This run uses the ASAP7 PDK with modified .lib files. The gates' delay, capacitance and power values were changed, so the results differ from those of the original ASAP7. The other PDK files (.lef, .gds, wire RC) are unchanged.

**config.mk**
```make
export PLATFORM = asap7
export DESIGN_NAME = seven_seg_scanner
export DESIGN_NICKNAME = d
export VERILOG_FILES = /design/src/rtl/seg7_pkg.sv /design/src/rtl/seg7_decode.sv /design/src/rtl/seven_seg_scanner.sv
export SDC_FILE = /design/constraint.sdc
export NUM_CORES = 1
export LEC_CHECK = 0
export ABC_AREA = 1
export BC_NLDM_LIB_FILES = /design/modified/asap7sc7p5t_AO_RVT_FF_nldm_211120.lib /design/modified/asap7sc7p5t_INVBUF_RVT_FF_nldm_220122.lib /design/modified/asap7sc7p5t_OA_RVT_FF_nldm_211120.lib /design/modified/asap7sc7p5t_SIMPLE_RVT_FF_nldm_211120.lib /design/modified/asap7sc7p5t_SEQ_RVT_FF_nldm_220123.lib
export BUFFER_PORTS_ARGS = -buffer_cell BUFx2_ASAP7_75t_R
export CAP_MARGIN = 20
export CORE_MARGIN = 2
export CORE_UTILIZATION = 37
export CORNER = BC
export CTS_BUF_LIST = BUFx4_ASAP7_75t_R
export DETAILED_ROUTE_END_ITERATION = 7
export GPL_ROUTABILITY_DRIVEN = 0
export PLACE_DENSITY = 0.59
export SLEW_MARGIN = 20
export SYNTH_ARGS = -nofsm -noshare
export SYNTH_HDL_FRONTEND = slang
export SYNTH_SLANG_ARGS = --single-unit
```
**constraint.sdc**
```tcl
# times in ps, capacitances in fF
create_clock -name clk -period 200 [get_ports clk]
set_input_delay 10 -clock clk [delete_from_list [all_inputs] [get_ports clk]]
set_output_delay 10 -clock clk [all_outputs]
set_load 2 [all_outputs]
```
**src/rtl/seg7_pkg.sv**
```systemverilog
// Seven-segment pattern constants shared by the scanner and its decoder.
// All patterns are {g,f,e,d,c,b,a}, active-low (common-anode display).
package seg7_pkg;

    localparam logic [6:0] SEG_DASH  = 7'b0111111;
    localparam logic [6:0] SEG_BLANK = 7'b1111111;

    localparam logic [6:0] SEG_HEX [0:15] = '{
        7'b1000000, 7'b1111001, 7'b0100100, 7'b0110000,
        7'b0011001, 7'b0010010, 7'b0000010, 7'b1111000,
        7'b0000000, 7'b0010000, 7'b0001000, 7'b0000011,
        7'b1000110, 7'b0100001, 7'b0000110, 7'b0001110
    };

    function automatic logic [6:0] hex_to_seg(input logic [3:0] nibble);
        return SEG_HEX[nibble];
    endfunction

endpackage

```
**src/rtl/seg7_decode.sv**
```systemverilog
// Combinational segment decoder for the currently selected digit.
// Overflow dash takes priority over leading-zero blanking, which beats the hex glyph.
module seg7_decode
    import seg7_pkg::*;
(
    input  logic [3:0] nibble,
    input  logic       blank,
    input  logic       overflow,
    output logic [6:0] seg
);

    always_comb begin
        seg = hex_to_seg(nibble);
        if (overflow) begin
            seg = SEG_DASH;
        end else if (blank) begin
            seg = SEG_BLANK;
        end
    end

endmodule

```
**src/rtl/seven_seg_scanner.sv**
```systemverilog
// Time-multiplexed common-anode seven-segment driver with shadow registers,
// leading-zero blanking and overflow dashes; all pins are registered together.
module seven_seg_scanner
    import seg7_pkg::*;
#(
    parameter int DIGITS      = 4,
    parameter int REFRESH_DIV = 100000,
    parameter int BLANK_LZ    = 1
) (
    input  logic                clk,
    input  logic                reset,
    input  logic [4*DIGITS-1:0] value,
    input  logic [DIGITS-1:0]   dp_in,
    input  logic                overflow,
    input  logic                load,
    output logic [6:0]          seg,
    output logic                dp,
    output logic [DIGITS-1:0]   an
);

    localparam int CNT_W = $clog2(REFRESH_DIV);
    localparam int IDX_W = (DIGITS > 1) ? $clog2(DIGITS) : 1;
    localparam logic [CNT_W-1:0] CNT_LAST = CNT_W'(REFRESH_DIV - 1);
    localparam logic [IDX_W-1:0] IDX_LAST = IDX_W'(DIGITS - 1);

    logic [CNT_W-1:0]    cnt_q, cnt_d;
    logic [IDX_W-1:0]    idx_q, idx_d;
    logic [4*DIGITS-1:0] val_q, val_d;
    logic [DIGITS-1:0]   dps_q, dps_d;
    logic                ovf_q, ovf_d;
    logic [6:0]          seg_q, seg_d;
    logic                dp_q, dp_d;
    logic [DIGITS-1:0]   an_q, an_d;

    logic [DIGITS-1:0]   lz_mask;
    logic                upper_nz;
    logic [3:0]          sel_nib;
    logic                sel_dp;
    logic                sel_lz;
    logic                blank;
    logic [6:0]          dec_seg;

    always_comb begin
        cnt_d = cnt_q + CNT_W'(1);
        idx_d = idx_q;
        if (cnt_q == CNT_LAST) begin
            cnt_d = '0;
            idx_d = (idx_q == IDX_LAST) ? '0 : idx_q + IDX_W'(1);
        end
    end

    always_comb begin
        val_d = val_q;
        dps_d = dps_q;
        ovf_d = ovf_q;
        if (load) begin
            val_d = value;
            dps_d = dp_in;
            ovf_d = overflow;
        end
    end

    // lz_mask[i] is set when digit i and every more-significant digit are zero
    always_comb begin
        upper_nz = 1'b0;
        lz_mask  = '0;
        for (int i = DIGITS - 1; i >= 0; i--) begin
            upper_nz   = upper_nz | (|val_q[4*i +: 4]);
            lz_mask[i] = ~upper_nz;
        end
    end

    always_comb begin
        sel_nib = val_q[3:0];
        sel_dp  = dps_q[0];
        sel_lz  = 1'b0;
        for (int i = 0; i < DIGITS; i++) begin
            if (idx_q == IDX_W'(i)) begin
                sel_nib = val_q[4*i +: 4];
                sel_dp  = dps_q[i];
                sel_lz  = lz_mask[i];
            end
        end
        blank = (BLANK_LZ != 0) && (idx_q != '0) && sel_lz;
    end

    seg7_decode u_decode (
        .nibble   (sel_nib),
        .blank    (blank),
        .overflow (ovf_q),
        .seg      (dec_seg)
    );

    always_comb begin
        seg_d = dec_seg;
        dp_d  = ovf_q ? 1'b1 : ~sel_dp;
        an_d  = '1;
        for (int i = 0; i < DIGITS; i++) begin
            an_d[i] = (idx_q != IDX_W'(i));
        end
    end

    always_ff @(posedge clk or posedge reset) begin
        if (reset) begin
            cnt_q <= '0;
            idx_q <= '0;
            val_q <= '0;
            dps_q <= '0;
            ovf_q <= 1'b0;
            seg_q <= SEG_BLANK;
            dp_q  <= 1'b1;
            an_q  <= '1;
        end else begin
            cnt_q <= cnt_d;
            idx_q <= idx_d;
            val_q <= val_d;
            dps_q <= dps_d;
            ovf_q <= ovf_d;
            seg_q <= seg_d;
            dp_q  <= dp_d;
            an_q  <= an_d;
        end
    end

    assign seg = seg_q;
    assign dp  = dp_q;
    assign an  = an_q;

endmodule

```
**asap7_excerpts/config.mk**
```make
# From asap7/config.mk (excerpt)
# The design's config.mk overrides what is set with ?=.
export DONT_USE_CELLS          = *x1p*_ASAP7* *xp*_ASAP7*
export DONT_USE_CELLS          += SDF* ICG*
export PLACE_DENSITY ?= 0.60
export MIN_ROUTING_LAYER       ?= M2
export MIN_CLK_ROUTING_LAYER   ?= M4
export MAX_ROUTING_LAYER       ?= M7
```
**asap7_excerpts/tech.lef**
```lef
# From asap7/lef/asap7_tech_1x_201209.lef (excerpt)
LAYER M1
  TYPE ROUTING ;
  DIRECTION VERTICAL ;
  PITCH 0.036 ;
  WIDTH 0.018 ;
END M1
LAYER M2
  TYPE ROUTING ;
  DIRECTION HORIZONTAL ;
  WIDTH 0.018 ;
  PITCH 0.045 0.036 ;
END M2
LAYER M3
  TYPE ROUTING ;
  DIRECTION VERTICAL ;
  PITCH 0.036 ;
  WIDTH 0.018 ;
END M3
LAYER M4
  TYPE ROUTING ;
  DIRECTION HORIZONTAL ;
  PITCH 0.048 ;
  WIDTH 0.024 ;
END M4
LAYER M5
  TYPE ROUTING ;
  DIRECTION VERTICAL ;
  PITCH 0.048 ;
  WIDTH 0.024 ;
END M5
LAYER M6
  TYPE ROUTING ;
  DIRECTION HORIZONTAL ;
  PITCH 0.064 ;
  WIDTH 0.032 ;
END M6
LAYER M7
  TYPE ROUTING ;
  DIRECTION VERTICAL ;
  PITCH 0.064 ;
  WIDTH 0.032 ;
  TYPE ROUTING ;
  DIRECTION VERTICAL ;
END M7
# From asap7/lef/asap7sc7p5t_28_R_1x_220121a.lef (excerpt)
SITE asap7sc7p5t
  CLASS CORE ;
  SIZE 0.054 BY 0.270 ;
END asap7sc7p5t
```
**asap7_excerpts/setRC.tcl**
```tcl
# From asap7/setRC.tcl (excerpt)
# kohm/um and fF/um, for estimates until the routed wires are extracted.
set_layer_rc -layer M2 -resistance 4.62311E-02 -capacitance 1.84542E-01
set_layer_rc -layer M3 -resistance 3.63251E-02 -capacitance 1.53955E-01
set_layer_rc -layer M4 -resistance 2.03083E-02 -capacitance 1.89434E-01
set_layer_rc -layer M5 -resistance 1.93005E-02 -capacitance 1.71593E-01
set_layer_rc -layer M6 -resistance 1.18619E-02 -capacitance 1.76146E-01
set_layer_rc -layer M7 -resistance 1.25311E-02 -capacitance 1.47030E-01
set_wire_rc -signal -resistance 3.23151E-02 -capacitance 1.73323E-01
set_wire_rc -clock -resistance 5.13971E-02 -capacitance 1.44549E-01
```
**asap7_excerpts/modified/cells.lib**
```liberty
/* modified .lib (not the original values) */
/* Excerpt of the modified library that the flow read. Cells: for some kinds of gate, the type with
   the most instances after synthesis. Some cells of the worst setup path after layout are included.
   Some of that path's arcs have their delay table, with only the index points near the path's slews
   and loads. Where several tables fit an arc's edges, the slowest sets its delay; tables that set
   no delay on this path are left out. Further tables are examples, with their first few index
   points only. Units and nominal conditions, the same in each file, are given once. Other cells,
   attributes and tables are omitted. */
/* /design/modified/asap7sc7p5t_AO_RVT_FF_nldm_211120.lib (modified) */
library (asap7sc7p5t_AO_RVT_FF_nldm_211120) {
  delay_model : table_lookup;
  capacitive_load_unit (1,ff);
  leakage_power_unit : "1pW";
  time_unit : "1ps";
  voltage_unit : "1V";
  nom_voltage : 0.77;
  lu_table_template (delay_template_7x7_x1) {
    variable_1 : input_net_transition;
    variable_2 : total_output_net_capacitance;
  }
  power_lut_template (power_template_7x7_x1) {
    variable_1 : input_transition_time;
    variable_2 : total_output_net_capacitance;
  }
  cell (AO21x1_ASAP7_75t_R) {
    area : 0.08748;
    leakage_power () {
      value : 102.519;
    }
    pin (Y) {
      direction : output;
      function : "(A1 * A2) + (B)";
      max_capacitance : 46.08;
      internal_power () {
        related_pin : "B";
        when : "(!A1 * !A2)";
        rise_power (power_template_7x7_x1) {
          index_1 ("5, 10");
          index_2 ("0.72, 1.44, 2.88");
          values ( \
            "0.184353, 0.193026, 0.200547", \
            "0.175501, 0.182638, 0.190423" \
          );
        }
      }
    }
    pin (A1) {
      direction : input;
      capacitance : 0.502206;
    }
    pin (A2) {
      direction : input;
      capacitance : 0.51368;
    }
    pin (B) {
      direction : input;
      capacitance : 0.513915;
    }
  }
  cell (AOI21x1_ASAP7_75t_R) {
    area : 0.11664;
    pin (Y) {
      direction : output;
      function : "(!A1 * !B) + (!A2 * !B)";
      max_capacitance : 23.04;
      timing () {
        related_pin : "A1";
        timing_sense : negative_unate;
        timing_type : combinational;
        cell_rise (delay_template_7x7_x1) {
          index_1 ("10, 20");
          index_2 ("0.72, 1.44, 2.88");
          values ( \
            "5.72283, 7.14892, 9.8658", \
            "6.76002, 8.4414, 11.4514" \
          );
        }
      }
      timing () {
        related_pin : "B";
        timing_sense : negative_unate;
        timing_type : combinational;
        when : "(A1 * !A2)";
        cell_fall (delay_template_7x7_x1) {
          index_1 ("5, 10, 20, 40");
          index_2 ("0.72, 1.44");
          values ( \
            "3.69407, 4.65373", \
            "4.60693, 5.76666", \
            "5.80567, 7.30838", \
            "7.36114, 9.34183" \
          );
        }
      }
    }
    pin (A1) {
      direction : input;
      capacitance : 1.00423;
    }
    pin (A2) {
      direction : input;
      capacitance : 0.882714;
    }
    pin (B) {
      direction : input;
      capacitance : 1.00571;
    }
  }
}
/* /design/modified/asap7sc7p5t_INVBUF_RVT_FF_nldm_220122.lib (modified) */
library (asap7sc7p5t_INVBUF_RVT_FF_nldm_211120) {
  lu_table_template (delay_template_7x7_x1) {
    variable_1 : input_net_transition;
    variable_2 : total_output_net_capacitance;
  }
  cell (BUFx2_ASAP7_75t_R) {
    area : 0.0729;
    leakage_power () {
      value : 192.223;
    }
    pin (Y) {
      direction : output;
      function : "A";
      max_capacitance : 92.16;
    }
    pin (A) {
      direction : input;
      capacitance : 0.565501;
    }
  }
  cell (BUFx3_ASAP7_75t_R) {
    area : 0.08748;
    pin (Y) {
      direction : output;
      function : "A";
      max_capacitance : 92.16;
      timing () {
        related_pin : "A";
        timing_sense : positive_unate;
        timing_type : combinational;
        cell_fall (delay_template_7x7_x1) {
          index_1 ("40, 80, 160");
          index_2 ("2.88, 5.76");
          values ( \
            "31.5432, 35.3989", \
            "40.526, 44.6012", \
            "52.8295, 57.3195" \
          );
        }
      }
    }
    pin (A) {
      direction : input;
      capacitance : 0.679643;
    }
  }
  cell (INVx1_ASAP7_75t_R) {
    area : 0.04374;
    leakage_power () {
      value : 38.4871;
    }
    pin (Y) {
      direction : output;
      function : "!A";
      max_capacitance : 46.08;
      timing () {
        related_pin : "A";
        timing_sense : negative_unate;
        timing_type : combinational;
        cell_rise (delay_template_7x7_x1) {
          index_1 ("5, 10");
          index_2 ("1.44, 2.88");
          values ( \
            "7.9582, 12.2512", \
            "9.8251, 14.0988" \
          );
        }
      }
    }
    pin (A) {
      direction : input;
      capacitance : 0.793111;
    }
  }
}
/* /design/modified/asap7sc7p5t_OA_RVT_FF_nldm_211120.lib (modified) */
library (asap7sc7p5t_OA_RVT_FF_nldm_211120) {
  lu_table_template (delay_template_7x7_x1) {
    variable_1 : input_net_transition;
    variable_2 : total_output_net_capacitance;
  }
  cell (OA21x2_ASAP7_75t_R) {
    area : 0.10206;
    pin (Y) {
      direction : output;
      function : "(A1 * B) + (A2 * B)";
      max_capacitance : 92.16;
      timing () {
        related_pin : "A2";
        timing_sense : positive_unate;
        timing_type : combinational;
        cell_fall (delay_template_7x7_x1) {
          index_1 ("10, 20");
          index_2 ("1.44, 2.88, 5.76");
          values ( \
            "20.2996, 23.0013, 27.5744", \
            "23.6295, 26.3443, 30.907" \
          );
        }
      }
    }
    pin (A1) {
      direction : input;
      capacitance : 0.544154;
    }
    pin (A2) {
      direction : input;
      capacitance : 0.570671;
    }
    pin (B) {
      direction : input;
      capacitance : 0.559962;
    }
  }
  cell (OAI21x1_ASAP7_75t_R) {
    area : 0.11664;
    leakage_power () {
      value : 160.256;
    }
    pin (Y) {
      direction : output;
      function : "(!A1 * !A2) + (!B)";
      max_capacitance : 46.08;
    }
    pin (A1) {
      direction : input;
      capacitance : 1.0905;
    }
    pin (A2) {
      direction : input;
      capacitance : 0.94945;
    }
    pin (B) {
      direction : input;
      capacitance : 1.21342;
    }
  }
}
/* /design/modified/asap7sc7p5t_SIMPLE_RVT_FF_nldm_211120.lib (modified) */
library (asap7sc7p5t_SIMPLE_RVT_FF_nldm_250407) {
  lu_table_template (delay_template_7x7) {
    variable_1 : input_net_transition;
    variable_2 : total_output_net_capacitance;
  }
  power_lut_template (power_template_7x7) {
    variable_1 : input_transition_time;
    variable_2 : total_output_net_capacitance;
  }
  cell (AND3x1_ASAP7_75t_R) {
    area : 0.08748;
    cell_leakage_power : 115.423;
    leakage_power () {
      value : 115.423;
    }
    pin (Y) {
      direction : output;
      function : "(A * B * C)";
      max_capacitance : 46.08;
      timing () {
        related_pin : "A";
        timing_sense : positive_unate;
        timing_type : combinational;
        cell_rise (delay_template_7x7) {
          index_1 ("5, 10, 20");
          index_2 ("0.72, 1.44");
          values ( \
            "16.9965, 19.7588", \
            "18.3515, 21.0985", \
            "21.0374, 23.7988" \
          );
        }
      }
    }
    pin (A) {
      direction : input;
      capacitance : 0.705588;
    }
    pin (B) {
      direction : input;
      capacitance : 0.661443;
    }
    pin (C) {
      direction : input;
      capacitance : 0.69705;
    }
  }
  cell (NAND2x1_ASAP7_75t_R) {
    area : 0.08748;
    cell_leakage_power : 83.246;
    leakage_power () {
      value : 83.246;
    }
    pin (Y) {
      direction : output;
      function : "(!A) + (!B)";
      max_capacitance : 46.08;
      timing () {
        related_pin : "A";
        timing_sense : negative_unate;
        timing_type : combinational;
        cell_rise (delay_template_7x7) {
          index_1 ("5, 10");
          index_2 ("0.72, 1.44");
          values ( \
            "9.77122, 12.2941", \
            "11.8364, 14.3743" \
          );
        }
      }
    }
    pin (A) {
      direction : input;
      capacitance : 1.30557;
    }
    pin (B) {
      direction : input;
      capacitance : 1.30747;
    }
  }
  cell (NOR2x1_ASAP7_75t_R) {
    area : 0.08748;
    cell_leakage_power : 89.9109;
    leakage_power () {
      value : 89.9109;
    }
    pin (Y) {
      direction : output;
      function : "(!A * !B)";
      max_capacitance : 46.08;
      internal_power () {
        related_pin : "B";
        rise_power (power_template_7x7) {
          index_1 ("5, 10, 20");
          index_2 ("0.72, 1.44");
          values ( \
            "0.623571, 0.637982", \
            "0.607549, 0.6195", \
            "0.604718, 0.610782" \
          );
        }
      }
    }
    pin (A) {
      direction : input;
      capacitance : 1.03497;
    }
    pin (B) {
      direction : input;
      capacitance : 1.04898;
    }
  }
  cell (NOR2x2_ASAP7_75t_R) {
    area : 0.1458;
    pin (Y) {
      direction : output;
      function : "(!A * !B)";
      max_capacitance : 92.16;
      timing () {
        related_pin : "A";
        timing_sense : negative_unate;
        timing_type : combinational;
        cell_fall (delay_template_7x7) {
          index_1 ("20, 40");
          index_2 ("2.88, 5.76");
          values ( \
            "11.1972, 14.5236", \
            "14.4553, 18.7714" \
          );
        }
      }
    }
    pin (A) {
      direction : input;
      capacitance : 2.00289;
    }
    pin (B) {
      direction : input;
      capacitance : 2.11525;
    }
  }
  cell (OR4x1_ASAP7_75t_R) {
    area : 0.10206;
    cell_leakage_power : 71.7046;
    leakage_power () {
      value : 71.7046;
    }
    pin (Y) {
      direction : output;
      function : "(A) + (B) + (C) + (D)";
      max_capacitance : 46.08;
      timing () {
        related_pin : "A";
        timing_sense : positive_unate;
        timing_type : combinational;
        cell_rise (delay_template_7x7) {
          index_1 ("5, 10");
          index_2 ("0.72, 1.44, 2.88");
          values ( \
            "8.65943, 10.4474, 13.8005", \
            "9.89671, 11.6868, 15.0497" \
          );
        }
      }
    }
    pin (A) {
      direction : input;
      capacitance : 0.663499;
    }
    pin (B) {
      direction : input;
      capacitance : 0.619781;
    }
    pin (C) {
      direction : input;
      capacitance : 0.618457;
    }
    pin (D) {
      direction : input;
      capacitance : 0.636747;
    }
  }
  cell (TIEHIx1_ASAP7_75t_R) {
    area : 0.04374;
    cell_leakage_power : 1.02917;
    leakage_power () {
      value : 1.02917;
    }
    pin (H) {
      direction : output;
      function : "1";
    }
  }
  cell (XOR2x2_ASAP7_75t_R) {
    area : 0.16038;
    cell_leakage_power : 283.896;
    leakage_power () {
      value : 283.896;
    }
    pin (Y) {
      direction : output;
      function : "(A * !B) + (!A * B)";
      max_capacitance : 92.16;
      timing () {
        related_pin : "A";
        timing_sense : non_unate;
        timing_type : combinational;
        cell_rise (delay_template_7x7) {
          index_1 ("5, 10");
          index_2 ("1.44, 2.88, 5.76");
          values ( \
            "25.818, 28.7075, 33.6262", \
            "27.458, 30.3521, 35.2698" \
          );
        }
      }
    }
    pin (A) {
      direction : input;
      capacitance : 1.04562;
    }
    pin (B) {
      direction : input;
      capacitance : 1.13583;
    }
  }
}
/* /design/modified/asap7sc7p5t_SEQ_RVT_FF_nldm_220123.lib (modified) */
library (asap7sc7p5t_SEQ_RVT_FF_nldm_220123) {
  lu_table_template (delay_template_7x7) {
    variable_1 : input_net_transition;
    variable_2 : total_output_net_capacitance;
  }
  power_lut_template (passive_power_template_7x1) {
    variable_1 : input_transition_time;
  }
  cell (DFFASRHQNx1_ASAP7_75t_R) {
    area : 0.37908;
    leakage_power () {
      value : 261.219;
    }
    pin (QN) {
      direction : output;
      function : "IQN";
      max_capacitance : 46.08;
      timing () {
        related_pin : "CLK";
        timing_sense : non_unate;
        timing_type : rising_edge;
        cell_fall (delay_template_7x7) {
          index_1 ("20, 40, 80");
          index_2 ("11.52, 23.04");
          values ( \
            "54.1464, 73.8159", \
            "57.0964, 76.79", \
            "61.0184, 80.7234" \
          );
        }
      }
    }
    pin (CLK) {
      direction : input;
      capacitance : 0.447805;
      internal_power () {
        when : "(!D * !RESETN * !SETN * !QN)";
        rise_power (passive_power_template_7x1) {
          index_1 ("5, 10");
          values ( \
            "0.50175, 0.49449" \
          );
        }
      }
    }
    pin (D) {
      direction : input;
      capacitance : 0.554852;
    }
    pin (RESETN) {
      direction : input;
      capacitance : 0.714589;
    }
    pin (SETN) {
      direction : input;
      capacitance : 1.03637;
    }
    ff (IQN,IQNN) {
      clear : "!SETN";
      clocked_on : "CLK";
      next_state : "!D";
      preset : "!RESETN";
    }
  }
}
```
# results with the modified .lib
# After elaboration in Yosys (flattened, before gate mapping)
# Memories as Yosys holds them, arrays and structs flattened.
# Index checks and enable logic that the tools add are counted.
# word_totals
regBits	52
romBits	112
in_bits	24
out_inout_bits	12
word_cells	52
memories	1
# classes
addsub	2
magnitude_cmp	1
eq_ne	7
muxes	17
bitwise_logic	9
n_reduce_logical	7
# memory_table
name	depth	word_bits	read_ports	rd_clocked_by_memory_dff	write_ports	line_no	text
(name not given)	16	7	1	0	0	seg7_pkg.sv:16	return SEG_HEX[nibble];
# ops
cell	n
$mux W7	4
$add A17 B1 Y17 const B	1
$eq A17 B17 Y1 const B	1
$mux W17	1
$reduce_or A4 Y1	4
$mux W4	3
$mux W1	8
$ge A5 B5 Y1 const B	1
$not A1 Y1	5
$not A4 Y5	1
$eq A2 B2 Y1 const B	2
$ne A2 B2 Y1 const B	2
$or A1 B1 Y1	3
$add A2 B1 Y2 const B	1
$eq A2 B1 Y1 const B	1
$logic_not A2 Y1	1
$mux W2	1
$ne A2 B1 Y1 const B	1
$reduce_bool A2 Y1	1
$logic_and A1 B1 Y1	1

# Logic depth before layout (Yosys ltp)
# logic_depth
word_depth	12
depth_mapped	10
ltp_nobuf	9

# Cells and area by module
# A second synthesis with hierarchy kept.
# hier_totals
cells_unflattened	297
area_unflattened_um2	43.332
# by_module_without_submodules
mod	instances	cells_per_inst	area_per_inst_um2	seq_area_each_um2
seven_seg_scanner	1	250	38.433	19.712
seg7_decode	1	47	4.899	0.000

# Worst setup path after synthesis
# OpenSTA, ideal clock, no wires.
# synth_path
kind	register to register
from	register idx_q[1]
to	register seg_q[6], in the netlist seg[6]
setup_time_ps	10.4
arrival_ps	175.2
required_time_ps	189.6
slack_ps	14.4
path_stages_with_launch	9
n_path_buf	1
synth_period_minus_slack_ps	185.6
path_cell_list	DFFASRHQNx1 BUFx12f INVx8 NOR2x2 AO21x2 OAI21x1 NOR2x2 OA21x2 NOR2x2
# synth_via
elab_chain_len	10
elab_cells_between_ends	19
classes_between	eq/ne (3); mux (11); bitwise (1); reduce/logical (3); memory (1)
# synth_rtl
element	line_no	text
from (decl)	seven_seg_scanner.sv:27	logic [IDX_W-1:0] idx_q, idx_d;
from (signal assigned)	seven_seg_scanner.sv:115	idx_q <= idx_d;
$eq A2 B1 Y1	seven_seg_scanner.sv:78	if (idx_q == IDX_W'(i)) begin
$mux W4 (3 in a row)	seven_seg_scanner.sv:78	
$not A4 Y5 (not written as such)	seg7_pkg.sv:16	
$mem_v2 Z16 W7	n/a	
$mux W7 (not written as such) (2 in a row)	seg7_pkg.sv:16	
$mux W7 (*)	seg7_decode.sv:16	end else if (blank) begin
$mux W7 (*)	seg7_decode.sv:14	if (overflow) begin
via dec_seg[6]	seven_seg_scanner.sv:41	logic [6:0] dec_seg;
to (signal assigned)	seven_seg_scanner.sv:119	seg_q <= seg_d;
to (decl)	seven_seg_scanner.sv:31	logic [6:0] seg_q, seg_d;
# Mark *: on every way through the listed nets, which the timed path passes. The rest lies on a longest branch. The select of a mux whose other input is x is not followed.
# A chain may end at the register's enable or synchronous reset.

# Worst setup path in the final report
# Same ends and word-level chain as after synthesis.

# Use of the excerpt's cells after synthesis
# synth_cells_by_type
cell	n	total_area_um2
DFFASRHQNx1	52	19.712
NOR2x1	52	4.549
INVx1	49	2.143
AO21x1	35	3.062
AOI21x1	23	2.683
NAND2x1	12	1.050
XOR2x2	7	1.123
AND3x1	6	0.525
NOR2x2	5	0.729
BUFx2	5	0.364
OR4x1	4	0.408
OAI21x1	3	0.350
OA21x2	2	0.204
BUFx3	1	0.087
TIEHIx1	1	0.044
types not in the excerpt (16)	31	4.476
all cells	288	41.509

# Slew, load and delay along the final worst setup path
# With extracted wires. A load is pins plus wire; the timer also models wire resistance, so a delay can differ from the table's value at that load.
# layout_launch
kind	register to register
launch_clock_arrival_ps	58.8
# layout_arcs
cell	pins	edges	wire_delay_in_ps	in_slew_ps	fanout	load_fF	cell_delay_ps	t_out_ps
DFFASRHQNx1	CLK -> QN	rise -> fall	0.0	25.1	6	12.59	56.0	114.8
BUFx3	A -> Y	fall -> fall	0.6	53.9	3	3.24	35.1	150.5
AOI21x1	A1 -> Y	fall -> rise	0.3	14.2	1	1.06	6.9	157.6
AOI21x1	B -> Y	rise -> fall	0.1	9.7	1	0.94	4.9	162.6
INVx1	A -> Y	fall -> rise	0.1	8.0	2	2.31	11.6	174.3
AOI21x1	B -> Y	rise -> fall	0.1	18.1	1	1.08	6.3	180.7
AOI21x1	B -> Y	fall -> rise	0.1	8.4	6	7.35	17.8	198.6
NOR2x2	A -> Y	rise -> fall	1.0	35.0	3	3.09	13.9	213.4
OA21x2	A2 -> Y	fall -> fall	0.1	16.7	1	2.15	23.8	237.3
NOR2x2	B -> Y	fall -> rise	0.2	11.2	1	0.63	5.5	243.0
# layout_capture
arrival_ps	243.0
required_time_ps	250.6
slack_ps	7.6

# results with the modified .lib
==> run metrics <==
Final Max Tran Viols=0; Syn-to-layout area delta=30.56%; Sw Pwr=about 0.21 mW; crit-path cells=BUFx3 -> AOI21x1 -> AOI21x1 -> INVx1 -> AOI21x1 -> AOI21x1 -> NOR2x2 -> OA21x2 -> NOR2x2; M3 GRT Util=0.08163; sequential power share=0.537; slowest CP cell=DFFASRHQNx1; cell internal pwr=0.6913 mW; clock skew=between 3 and 4 ps; first-pass GRT wire length=1259 µm; Post-DP HPWL=between 500 and 600 µm; Final Critical Period=slightly below 200 ps; Routed WL=about 740 µm; Required @ worst endpoint=251 ps; H-Tree Depth=2; # Max-Cap Violations=0; FF-to-FF path depth=9; register area=between 15 and 20 µm²; register bit total from synthesis=52; switching share of power=0.2334; via count=between 2000 and 3000; LEAKAGE=approximately 42 nW; Power Dens Cells=between 15000 and 20000 mW/mm²; sequential cell area fraction in the yosys report=0.4749; core area=108.0 µm²; Die X=~15 µm; share of cells above drive strength 1=0.3164; GRT Residual Overflow=0; Avg WL per Cell=~1.4 µm; drt first pass iters=2; Max-Slew Margin vs Limit=0.7204; crit share post-route=0.9621; Finish-stage setup viols=0; TNS Setup=0 ps; nets=between 400 and 500; worst vdd ir=between 6000 and 7000 µV; reg-to-reg slack, setup=~7.6 ps; CTS max path bufs=2; CP delay by family, top=compound AO/OA/AOI/OAI gates; drt first-iter violations=73; synthesized instance count=288; Worst path max stage delay=between 50 and 60 ps; Initial Utilization=0.3842; endpoints failing hold=0; Clk Latency, worst-skew pair=around 60 ps; Area contributors post-synth=DFFASRHQNx1 47%, NOR2x1 11%, AO21x1 7.4%; Ys Warns=1; CP endpoint kind=flip-flop; port bufs=35; Logic pwr share=0.212; clock-pin slew on the worst setup and hold paths=25 ps; Critical Path Source=idx_q[1]; # rows=38; DRC=0; n_diodes=0; run status=finished clean; GR Util M2=0.1018; WP data arrival=243 ps; multi-input logic area=18.39 µm²; RSZ-0062 raised after global routing=false; IO Count=36; grt peak-use layer=M2; clock network power share=0.252; vias in the first global route=2699; r2r startpoint=idx_q[1]; die area=around 210 µm²; Synth top cells by count=52 x DFFASRHQNx1, 52 x NOR2x1, 49 x INVx1; Syn Area/Cell=0.1441 µm²; clk root buf=BUFx4; ys flop type=DFFASRHQNx1; Total GRT Usage=0.04420; post-synth top area share=0.4749; buffers plus inverters on the worst setup path=2; TritonCTS clock tree=built; Worst R2R End=seg[6]; GR Util M4=0.01777; CTS buffer count=5; Detail Route Antenna Nets=0; Fill cells=~600; crit start category=flip-flop; Fmax=a little over 5000 MHz; Min Hold Slack=2.821 ps; Synth area leader=DFFASRHQNx1; Synth async-reset ratio=1.000; # clock sinks=between 50 and 60; post-synth cell types=31; transition time at the pin with the least slew margin=approximately 90 ps; detailed-route vias per instance=5.439; cell repeated most along the worst path=AOI21x1; Die Ht=14.59 µm; CP Max Fanout=6; largest net degree at the start of global routing=29; critical path class=flip-flop to flip-flop; HP Class=primary input to async pin; Synth Cell Area=between 40 and 50 µm²
-- power groups by stage --
stage	combinational, mW	sequential [mW]	clock (mW)
floorplan	0.115	0.496	0
global placement	0.147	0.498	0
detailed placement	0.147	0.498	0
CTS	0.191	0.484	0.232
global route	0.201	0.486	0.240
finish	0.191	0.484	0.227
-- worst max path at each step --
stage	end	cells past startpoint
after floorplan	seg[6]	8
after global placement	seg[6]	7
after detailed placement	seg[6]	7
after CTS	seg[6]	7
after global routing	seg[6]	9
final	seg[6]	9
-- routing by layer --
layer / up-vias / part of all wire / wire length (µm)
M6: 0 / 0 / 0
M3: 87 / 0.46 / 344
M7: - / 0 / 0
M1: 1185 / - / -
M2: 1582 / 0.43 / 321
M4: 18 / 0.069 / 51
M5: 0 / 0.030 / 22
-- metrics by stage --
step | power (mW) | instance area [µm²] | utilization | worst slack [ps] | instances
2_1_floorplan | 0.6106 | 43.74 | - | 14.38 | 339
3_3_place_gp | 0.6442 | 48.17 | 0.4459 | 7.548 | 450
3_5_place_dp | 0.6448 | 48.17 | 0.4459 | 4.818 | 450
4_1_cts | 0.9066 | 53.67 | 0.4968 | 1.139 | 523
5_1_grt | 0.9276 | 54.19 | 0.5016 | 0.3350 | 528
6_report | 0.9018 | 54.19 | 0.5016 | 7.577 | 528
-- flip-flops by register name, indices dropped and copies added (netlist names) --
name / cells
cnt_q: 17
val_q: 16
seg: 7
an: 4
dps_q: 4
idx_q: 2
dp: 1
ovf_q: 1
-- kinds of logic after synthesis --
| logic type | share of synthesized area |
|---|---|
| AND/OR/NAND/NOR | 0.2308 |
| AO/OA/AOI/OAI | 0.1823 |
| buffers and inverters | 0.08395 |
| flip-flops | 0.4749 |
| XOR/XNOR | 0.02705 |
| other | 0.001054 |
-- area by class of cell --
| class | instances | share of cell area |
|---|---|---|
| tie cells | 52 | 0.04197 |
| well taps | 76 | 0.04089 |
| clock inverters | 1 | 0.0008071 |
| clock buffers | 7 | 0.01318 |
| flip-flops and latches | 52 | 0.3637 |
| repair buffers | 112 | 0.1550 |
| multi-input cells | 176 | 0.3393 |
| inverters | 52 | 0.04520 |
-- placed cells by master, fill, tap and decap left out, types with 9 or more instances in the layout --
cell type and n:
BUFx3 11, NOR3x1 9, AOI21x1 23, TIEHIx1 52, INVx1 50, BUFx2 100
AO21x1 35, NOR2x1 52, NAND2x1 12, DFFASRHQNx1 52
-- repair_timing --
item                                    in CTS  in global routing
hold buffers                                65                  0
setup buffers                                0                  4
resized for setup                            0                  2
endpoints found under the setup margin       0                  2
endpoints found under the hold margin       26                  0
-- worst register-to-register path, stage delays in order (launching register included) --
cell and delay [ps]:
DFFASRHQNx1 56, BUFx3 36, AOI21x1 7, AOI21x1 5
INVx1 12, AOI21x1 6, AOI21x1 18, NOR2x2 15
OA21x2 24, NOR2x2 6
No activity file was read; power rests on OpenSTA's default activity.
